===== config.mk =====
export PLATFORM = asap7
export DESIGN_NAME = datapath_sched
export DESIGN_NICKNAME = d
export VERILOG_FILES = /design/src/rtl/datapath_sched.sv
export SDC_FILE = /design/constraint.sdc
export NUM_CORES = 1
export LEC_CHECK = 0
export ABC_AREA = 1
export BUFFER_PORTS_ARGS = -buffer_cell BUFx2_ASAP7_75t_R
export CAP_MARGIN = 15
export CORE_MARGIN = 1.5
export CORE_UTILIZATION = 50
export CORNER = TC
export CTS_CLUSTER_DIAMETER = 40
export CTS_CLUSTER_SIZE = 24
export DETAILED_ROUTE_END_ITERATION = 8
export PLACE_DENSITY = 0.78
export SYNTH_ARGS = -nofsm -noshare
export SYNTH_HDL_FRONTEND = slang
export SYNTH_SLANG_ARGS = --single-unit

===== constraint.sdc =====
# times in ps, capacitances in fF
create_clock -name clk -period 254 [get_ports clk]
set_input_delay 25.4 -clock clk [delete_from_list [all_inputs] [get_ports clk]]
set_output_delay 25.4 -clock clk [all_outputs]
set_load 1 [all_outputs]

===== src/rtl/datapath_sched.sv =====
// Two-requester scheduler that issues one operation at a time to the shared add/convert datapath.
// Arbitration is round-robin when DATAPATH_SCHED_RR_EN is defined, fixed priority (requester 0) otherwise.
module datapath_sched #(
    parameter int DP_LAT = 2   // load-to-Q latency in cycles, 1..15
) (
    input  logic       clk,
    input  logic       rst,
    input  logic       req0,
    input  logic [3:0] a0,
    input  logic [3:0] b0,
    input  logic       cin0,
    input  logic       sel0,
    output logic       gnt0,
    input  logic       req1,
    input  logic [3:0] a1,
    input  logic [3:0] b1,
    input  logic       cin1,
    input  logic       sel1,
    output logic       gnt1,
    output logic       dp_load,
    output logic [3:0] dp_a,
    output logic [3:0] dp_b,
    output logic       dp_cin,
    output logic       dp_select,
    input  logic [9:0] dp_q,
    output logic       res_valid,
    output logic       res_id,
    output logic [9:0] res_q,
    output logic       busy
);

    typedef enum logic [1:0] {IDLE, ISSUE, WAIT, DONE} state_t;

    state_t     r_state;
    logic [3:0] r_cnt;
    logic       r_win;
    logic       w_win;

`ifdef DATAPATH_SCHED_RR_EN
    logic       r_last;

    // On a tie the requester that did not win last time goes first.
    always_comb begin
        w_win = (req0 && req1) ? ~r_last : req1;
    end
`else
    always_comb begin
        w_win = ~req0;
    end
`endif

    always_ff @(posedge clk) begin
        if (rst) begin
            r_state   <= IDLE;
            r_cnt     <= '0;
            r_win     <= 1'b0;
`ifdef DATAPATH_SCHED_RR_EN
            r_last    <= 1'b1;
`endif
            gnt0      <= 1'b0;
            gnt1      <= 1'b0;
            dp_load   <= 1'b0;
            dp_a      <= '0;
            dp_b      <= '0;
            dp_cin    <= 1'b0;
            dp_select <= 1'b0;
            res_valid <= 1'b0;
            res_id    <= 1'b0;
            res_q     <= '0;
            busy      <= 1'b0;
        end else begin
            gnt0      <= 1'b0;
            gnt1      <= 1'b0;
            dp_load   <= 1'b0;
            res_valid <= 1'b0;
            case (r_state)
                IDLE: begin
                    if (req0 || req1) begin
                        r_win     <= w_win;
`ifdef DATAPATH_SCHED_RR_EN
                        r_last    <= w_win;
`endif
                        dp_a      <= w_win ? a1 : a0;
                        dp_b      <= w_win ? b1 : b0;
                        dp_cin    <= w_win ? cin1 : cin0;
                        dp_select <= w_win ? sel1 : sel0;
                        gnt0      <= ~w_win;
                        gnt1      <= w_win;
                        dp_load   <= 1'b1;
                        busy      <= 1'b1;
                        r_state   <= ISSUE;
                    end
                end
                ISSUE: begin
                    r_cnt   <= 4'(DP_LAT - 1);
                    r_state <= WAIT;
                end
                WAIT: begin
                    // Counter hits zero on the edge where Q is valid.
                    if (r_cnt == 4'd0) begin
                        res_q     <= dp_q;
                        res_id    <= r_win;
                        res_valid <= 1'b1;
                        r_state   <= DONE;
                    end else begin
                        r_cnt <= r_cnt - 4'd1;
                    end
                end
                DONE: begin
                    busy    <= 1'b0;
                    r_state <= IDLE;
                end
                default: r_state <= IDLE;
            endcase
        end
    end

endmodule

==> reports/qor.yml, run 1 <==
dpl_worst_slack_ps: 28.1
fin_ws_ps: 24.2
ys.warnings.count: 1
syn2layout_area_growth_pct: 29.1
grtUsageTotal_pct: 5.66
yosys.area_share.simple_pct: 27.8
antennaDiodeCount: 0
vdd_drop_max_mv: 4.30
cts_resized: 0
yosys-top-cells-count: "41 x INVx1, 33 x DFFHQNx1, 24 x OAI21x1"
cts_tree: "built"
postRouteAntennaNets: 0
max_freq_mhz: 4350
hold_viol: 0
synth-seq-cells: 33
p_leak_nw: 29.6
cp_max_fo: 14
drc: 0
final_nets: 309
final_util_pct: 66.0
m2_length_um: 163
fillCellCount: 260
root_buffer: "BUFx2"
drive_above_1_share_pct: 48.9
floorplan.initialDensity_pct: 51.1
post-cts-setup-buffers: 0
endpoint_kind: "flip-flop"
arrival_ps: 278
die_y_um: 10.2
async_flop_share_pct: 0
yosys.area.top_type: "DFFHQNx1"
yosysSeqAreaShare_pct: 37.6
skew_ps: 5.05
r2r-start: "r_state[1]"
drt-initial-drc-count: 20
hpwl_um: 354
routed_wirelength_um: 443
drt_pass1_iterations: 3
clk_path_buf_depth: 2
syn_nets: 234
startpoint: "r_state[1]"
avgRoutedWirePerCell_um: 1.35
start_kind: "flip-flop"
die-area_um2: 103
hold_path_startpoint: "sel1"
place.gp.congestion: 0.498
worstSetupPathType: "reg -> reg"
first_global_vias: 1747
core_area_um2: 50.0
tightestPinTransition_ps: 101
synth_cell_types: 22
rsz0062_at_grt: "false"
ctsHoldBuffers: 10
synth_top_area_share_pct: 37.6
grt_max_degree: 24
cts.clk_slew.worst_paths_ps: 34
vias: 1691
cellPowerDensity_mw_per_mm2: 22600
synth.area.top_cells: "DFFHQNx1 38%, OAI21x1 11%, NOR2x2 7.4%"
grt_pass1_wl_um: 743
post-route-period-util_pct: 90.5
yosys.cell_count.top_type: "INVx1"
synth_compound_area_share_pct: 19.8
routed-wl-m3_um: 195
drv_cap: 0
yosys.area_share.xor_xnor_pct: 1.88
portBuffers: 59
dieWidth_um: 10.2
status: "complete, no violations"
period_needed_ps: 230
hold_class: "in -> reg"
avgSynthCellArea_um2: 0.128
synthAdderAreaFrac_pct: 0
synthesis.area_um2: 25.6
clock-sinks: 33
clock_latency_ps: 52
layout.cells.non_filler: 328
hold_slack_ps: 3.62
relSlewSlack_pct: 68.6
finalSetupViolCount: 0
numCtsBuffers: 5
synth_comb_area_leader: "simple AND/OR/NAND/NOR gates"
via_per_inst: 5.16
grt-ovfl-total: 0
drv_slew: 0
cp_data_required_time_ps: 302
synthCells: 200
tns_ps: 0
synth_ff_type: "DFFHQNx1"
wl_m4_um: 68
rows: 26
io_pins: 60
place_inst: 307
htree_levels: 2
stage by stage:
stage / power (mW) / instance area (um^2)
after floorplan: 0.552 / 25.6
after global placement: 0.605 / 30.9
after detailed placement: 0.608 / 30.9
after CTS: 0.752 / 32.8
after global routing: 0.774 / 33.0
final: 0.746 / 33.0
critical path: stages, from the launching register on:
cell	delay, ps
DFFHQNx1	83
NAND2x2	26
NOR2x2	33
NAND2x2	55
OAI21x1	22
final timing paths:
kind / endpoint / slack, ps / depth (start not counted)
worst max-delay path: r_state[0] / 24 / 4
worst min register to register: dp_b[1] / 63 / 2
worst min-delay path: dp_select / 4 / 4
worst max register to register: r_state[0] / 24 / 4
where the power goes:
| group | internal, mW | total (mW) | switching (mW) |
|---|---|---|---|
| Sequential | 0.231 | 0.262 | 0.0307 |
| Combinational | 0.166 | 0.337 | 0.172 |
| Clock | 0.0918 | 0.147 | 0.0548 |
| Total | 0.488 | 0.746 | 0.257 |
cell families after synthesis:
logic type,count (synthesis)
xor gates and xnor gates,3
and+or+nand+nor,63
AOI/OAI and AO/OA,45
DFF,33
buffers and inverters,56
final cells by class:
| cell class | instances | area, um^2 | area share (%) |
|---|---|---|---|
| Inverter | 44 | 1.97 | 5.96 |
| Sequential cell | 33 | 9.62 | 29.1 |
| Timing Repair Buffer | 80 | 6.07 | 18.4 |
| Multi-Input combinational cell | 111 | 12.7 | 38.3 |
| Clock buffer | 8 | 1.21 | 3.66 |
| Tap cell | 52 | 1.52 | 4.59 |
state kept, by name (all words and copies together), names as in the netlist:
name and flops:
r_state 2, dp_load 1, dp_a 4, gnt1 1
busy 1, dp_select 1, res_id 1, dp_cin 1
res_valid 1, r_cnt 4, res_q 10, r_win 1
gnt0 1, dp_b 4
routing by layer:
layer / vias to the layer above / share of wire [%] / track usage, %
M3: 89 / 44 / 10.7
M4: 23 / 15 / 4.69
M6: 0 / 0 / 0
M5: 0 / 3.6 / 1.87
M7: - / 0 / 0
M1: 755 / - / -
M2: 824 / 37 / 10.6
cell usage in the layout, fill, tap and decap left out:
cell	count
INVx1	41
AND3x1	1
OA211x2	2
NOR2x1	5
AOI21x1	7
AO21x1	1
NAND2x2	5
INVx2	3
AND2x4	7
AND2x2	3
NAND2x1	15
OA21x2	11
OR3x1	12
BUFx24	1
BUFx6f	2
BUFx3	6
XNOR2x2	2
DFFHQNx1	33
XOR2x2	1
OAI21x1	24
NOR2x2	13
BUFx2	77
BUFx10	2
NAND3x1	2
Note: power is estimated with default switching activity, not from simulation.
==> run 2, diff against run 1 <==
- CORE_ASPECT_RATIO: unset -> 1.2
==> reports/qor.yml, run 2 (synthesized netlist as in run 1, its figures left out) <==
numCtsBuffers: 5  # unchanged
arrival_ps: 258  # -20 ps
cts.clk_slew.worst_paths_ps: 29  # -5 ps
final_nets: 306  # -0.97%
hpwl_um: 349  # -1.6%
layout_common_cells: "75 x BUFx2, 41 x INVx1, 33 x DFFHQNx1"
syn2layout_area_growth_pct: 26.2
fillCellCount: 266  # +2.3%
io_pins: 60  # unchanged
die-area_um2: 103  # +0.18%
place_inst: 311  # +1.3%
core_area_um2: 49.0  # -2.1%
grt_max_degree: 24  # unchanged
drc: 0  # unchanged
rsz0062_at_grt: "false"
via_per_inst: 5.13  # -0.59%
skew_ps: 3.89  # -1.16 ps
first_global_vias: 1708  # -2.2%
top_register: "res_q"
clk_path_buf_depth: 2  # unchanged
layout.cells.non_filler: 328  # unchanged
status: "complete, no violations"
start_kind: "flip-flop"
rows: 28  # +7.7%
root_buffer: "BUFx2"
htree_levels: 2  # unchanged
slowest_delay_ps: 84  # about the same
layout_commonest_cell: "BUFx2"
crit_chain: "NAND2x2, NOR2x2, NAND2x2, OAI21x1"
tns_ps: 0  # unchanged
crit_top_cell: "NAND2x2"
cp_data_required_time_ps: 289  # -13 ps
p_leak_nw: 28.2  # -4.6%
hold_class: "in -> reg"
drv_cap: 0  # unchanged
clock_latency_ps: 50  # -2 ps
place.gp.congestion: 0.504  # +1.1%
antennaDiodeCount: 0  # unchanged
cts_tree: "built"
grtUsageTotal_pct: 5.37  # -0.29 points
ctsHoldBuffers: 10  # unchanged
avgRoutedWirePerCell_um: 1.30  # -4.1%
post-cts-setup-buffers: 0  # unchanged
period_needed_ps: 223  # -6.84 ps
cellPowerDensity_mw_per_mm2: 21000  # -6.9%
floorplan.initialDensity_pct: 52.2  # +1.1 points
grt-ovfl-total: 0  # unchanged
dieWidth_um: 9.53  # -6.1%
endpoint_kind: "flip-flop"
postRouteAntennaNets: 0  # unchanged
post-route-period-util_pct: 87.8  # -2.7 points
critical-path-slowest-cell: "DFFHQNx1"
drt-initial-drc-count: 22  # +10%
hold_viol: 0  # unchanged
rrSetupSlack_ps: 31  # +7 ps
routed_wirelength_um: 425  # -4.1%
postLayoutCellArea_um2: 32.3  # -2.3%
largest_reg_flops: 10  # unchanged
post_dp_cell_area_um2: 31.0  # +0.38%
max_freq_mhz: 4480  # +3.1%
finalSetupViolCount: 0  # unchanged
drv_slew: 0  # unchanged
die_y_um: 10.8  # +6.7%
cts_resized: 0  # unchanged
worstSetupPathType: "reg -> reg"
vdd_drop_max_mv: 3.91  # -9.1%
cp_max_fo: 14  # unchanged
grt_pass1_wl_um: 714  # -3.9%
drive_above_1_share_pct: 48.2  # -0.75 points
tightestPinTransition_ps: 94.8  # -5.79 ps
clock-sinks: 33  # unchanged
relSlewSlack_pct: 70.4  # +1.8 points
drt_pass1_iterations: 3  # unchanged
portBuffers: 59  # unchanged
vias: 1681  # -0.59%
-- run 2: cell types whose count changed in the layout (fill, tap and decap cells not counted), sizes merged --
cell	delta
BUF	-4
-- run 2: path summary, 6_finish.rpt --
kind               from      end  depth (start not counted)
min reg2reg       r_win   res_id                          2
max          r_state[1]  dp_a[3]                          4
max reg2reg  r_state[1]  dp_a[3]                          4
min               b1[3]  dp_b[3]                          4
-- run 2: worst max-delay path: cells and delay by family (launching register included) --
kind / cells / cell delay, ps
flops: 1 / 84
compound gates: 1 / 24
simple gates: 3 / 96
-- run 2: final cells by class --
class | count | area (um^2) | area share, %
inverters | 44 | 1.97 | 6.10
multi-input cells | 111 | 12.7 | 39.2
well taps | 56 | 1.63 | 5.06
repair buffers | 77 | 5.85 | 18.1
flip-flops and latches | 33 | 9.62 | 29.8
clock buffers | 7 | 0.554 | 1.72
-- run 2: metal layers --
metal | global-route usage, % | vias to the layer above | wire, um
M1 | - | 748 | -
M2 | 9.56 | 820 | 145
M3 | 10.0 | 87 | 195
M4 | 3.80 | 26 | 55
M5 | 3.20 | 0 | 29
M6 | 0 | 0 | 0
M7 | 0 | - | 0
-- run 2: report_power, final --
part / internal (mW) / switching (mW)
clock network: 0.0311 / 0.0477
registers: 0.231 / 0.0307
logic: 0.166 / 0.172
total: 0.428 / 0.250
-- run 2: through the flow --
| stage | utilization, % | hold slack, ps | power, mW | setup WS, ps |
|---|---|---|---|---|
| after global routing | 65.9 | 2.24 | 0.705 | 16.9 |
| final | 65.9 | 6.74 | 0.678 | 31.0 |
| after detailed placement | 63.3 | 52.4 | 0.608 | 33.8 |
| after floorplan | - | 31.9 | 0.552 | 45.9 |
| after CTS | 65.9 | 5.23 | 0.686 | 29.0 |
| after global placement | 63.3 | 52.4 | 0.605 | 37.5 |
==> run 3, diff against run 2 <==
- ABC_AREA: 1 -> unset
- CORE_UTILIZATION: 50 -> 45
- PLACE_DENSITY: 0.78 -> 0.74
- SKIP_LAST_GASP: unset -> 1
==> reports/qor.yml, run 3 <==
drv_cap: 0  # unchanged
grtUsagem4_pct: 2.99  # -0.81 points
grt-ovfl-total: 0  # unchanged
grt_use_m3_pct: 13.7  # +3.7 points
via_per_inst: 5.69  # +11%
synth_cell_types: 24  # +9.1%
hpwl_um: 353  # +1.3%
dieWidth_um: 9.07  # -4.8%
drive_above_1_share_pct: 58.8  # +11 points
worstHoldPathCells: 2  # -2
grtUsageTotal_pct: 6.37  # +1.0 points
seqPwrFrac_pct: 48.5  # +9.9 points
rows: 26  # -7.1%
cellPowerDensity_mw_per_mm2: 15000  # -29%
htree_levels: 2  # unchanged
start_kind: "flip-flop"
fillCellCount: 223  # -16%
drt_pass1_iterations: 4  # +1
synth_ff_type: "DFFHQNx1"
relSlewSlack_pct: 75.1  # +4.7 points
numCtsBuffers: 5  # unchanged
endpoint_kind: "flip-flop"
clock-sinks: 33  # unchanged
top_register: "res_q"
p_sw_uw: 122  # -51%
portBuffers: 59  # unchanged
cp_max_fo: 12  # -2
syn2layout_area_growth_pct: 38.9
hold_slack_ps: 4.33  # -2.41 ps
routed_wirelength_um: 475  # +12%
p_int_uw: 293  # -32%
synth.area.top_cells: "DFFHQNx1 48%, AO222x2 8.8%, OA211x2 7.0%"
clock_latency_ps: 52  # +2 ps
synth-seq-cells: 33  # unchanged
reg2reg_depth: 4  # unchanged
post-route-period-util_pct: 95.3  # +7.5 points
synth_top_area_share_pct: 48.3  # +11 points
drv_slew: 0  # unchanged
vdd_drop_max_mv: 2.75  # -30%
dpl_worst_slack_ps: 23.1  # -10.7 ps
arrival_ps: 282  # +24 ps
synthCells: 143  # -28%
tightestPinTransition_ps: 79.7  # -15.1 ps
root_buffer: "BUFx2"
rrSetupSlack_ps: 12  # -19 ps
cts.clk_slew.worst_paths_ps: 32  # +3 ps
yosysSeqAreaShare_pct: 48.3  # +11 points
avgSynthCellArea_um2: 0.139  # +8.9%
m2_length_um: 145  # unchanged
layout_commonest_cell: "BUFx2"
ys.warnings.count: 1  # unchanged
synthesis.area_um2: 19.9  # -22%
final_nets: 266  # -13%
status: "complete, no violations"
drc: 0  # unchanged
ctsHoldBuffers: 21  # +11
yosys.cell_count.top_type: "DFFHQNx1"
async_flop_share_pct: 0  # unchanged
yosys.area.top_type: "DFFHQNx1"
rsz0062_at_grt: "false"
pwr-share-clk_pct: 20.2  # +8.6 points
skew_ps: 5.63  # +1.75 ps
drt-initial-drc-count: 27  # +23%
cp_data_required_time_ps: 294  # +5 ps
io_pins: 60  # unchanged
finalSetupViolCount: 0  # unchanged
top_usage_layer: "M3"
post_dp_cell_area_um2: 25.1  # -19%
core_area_um2: 42.5  # -13%
yosys-top-cells-count: "33 x DFFHQNx1, 31 x INVx1, 12 x NAND2x1, 12 x OA211x2, 10 x AO222x2"
first_global_vias: 1600  # -6.3%
grt_max_degree: 23  # -4.2%
r2r-start: "r_state[1]"
grt_pass1_wl_um: 745  # +4.3%
floorplan.initialDensity_pct: 46.9  # -5.3 points
post-cts-setup-buffers: 0  # unchanged
die-area_um2: 93.3  # -9.6%
regToRegEndpoint: "dp_select"
largest_reg_flops: 10  # unchanged
avgRoutedWirePerCell_um: 1.67  # +29%
postRouteAntennaNets: 0  # unchanged
antennaDiodeCount: 0  # unchanged
routed-wl-m3_um: 242  # +24%
period_needed_ps: 242  # +19.0 ps
die_y_um: 10.3  # -5.1%
p_leak_nw: 24.7  # -13%
postLayoutCellArea_um2: 27.7  # -14%
whs_endpoint: "res_q[7]"
cts_resized: 0  # unchanged
hold_path_startpoint: "dp_q[7]"
seq_area_um2: 9.62  # unchanged
use_m2_pct: 10.8  # +1.2 points
tns_ps: 0  # unchanged
wl_m4_um: 48  # -13%
hold_viol: 0  # unchanged
max_freq_mhz: 4130  # -7.9%
p_comb_share_pct: 31.2  # -19 points
multi_input_area_um2: 7.57  # -40%
switching_share_pct: 29.4  # -7.5 points
fin_ws_ps: 12.0  # -19.0 ps
hold_class: "in -> reg"
vias: 1623  # -3.5%
cts_tree: "built"
clk_path_buf_depth: 2  # unchanged
worstSetupPathType: "reg -> reg"
syn_nets: 177  # -24%
layout_common_cells: "92 x BUFx2, 33 x DFFHQNx1, 31 x INVx1"
place.gp.congestion: 0.533  # +5.7%
==> run 3: cell types whose count changed in the layout (fill, tap and decap cells not counted), moves of 11 or more <==
cell,delta
OAI21x1,-23
BUFx2,+17
NOR2x2,-13
OR3x1,-11
==> run 3: cell families (layout without fill, tap and decap cells) <==
logic type      Yosys count  after routing  synth area share [%]
simple gates             34             34                  15.7
buf+inv                  43            133                  13.7
compound gates           33             33                  22.3
flops                    33             33                  48.3
==> run 3: how the worst max path moves through the flow <==
stage	startpoint	to	slack, ps
floorplan	r_cnt[1]	res_q[0]	29
global placement	r_cnt[2]	res_q[5]	31
detailed placement	r_cnt[2]	res_q[9]	23
CTS	r_state[1]	dp_cin	16
global route	r_state[1]	dp_select	7
finish	r_state[1]	dp_select	12
==> run 3: critical path, stage by stage, from the launching register on <==
cell	delay, ps
DFFHQNx1	74
AND3x1	38
AND3x1	57
AO222x2	40
BUFx2	19
==> run 3: area by class of cell <==
class / instances / area share, %
multi-input combinational: 67 / 27.4
clock buffer: 7 / 2.00
timing repair buffer: 92 / 24.8
clock inverter: 1 / 0.264
inverter: 33 / 5.32
tap: 52 / 5.48
sequential: 33 / 34.8
==> run 3: power by group through the flow <==
stage / clock network [mW] / registers (mW) / logic (mW)
2_1_floorplan: 0 / 0.205 / 0.0939
3_3_place_gp: 0 / 0.208 / 0.115
6_report: 0.0838 / 0.201 / 0.129
5_1_grt: 0.0900 / 0.202 / 0.136
4_1_cts: 0.0854 / 0.201 / 0.128
3_5_place_dp: 0 / 0.208 / 0.118
==> run 3: per-stage QoR <==
stage	power, mW	util (%)	std cells
floorplan	0.299	-	143
global placement	0.323	59.0	250
detailed placement	0.326	59.0	250
CTS	0.415	64.1	279
global route	0.428	65.1	285
finish	0.414	65.1	285
==> run 3: layer usage <==
metal  vias up  part of all wire, %
M5           0                  8.2
M4          50                   10
M3         111                   51
M1         656                    -
M6           0                    0
M2         806                   31
M7           -                    0
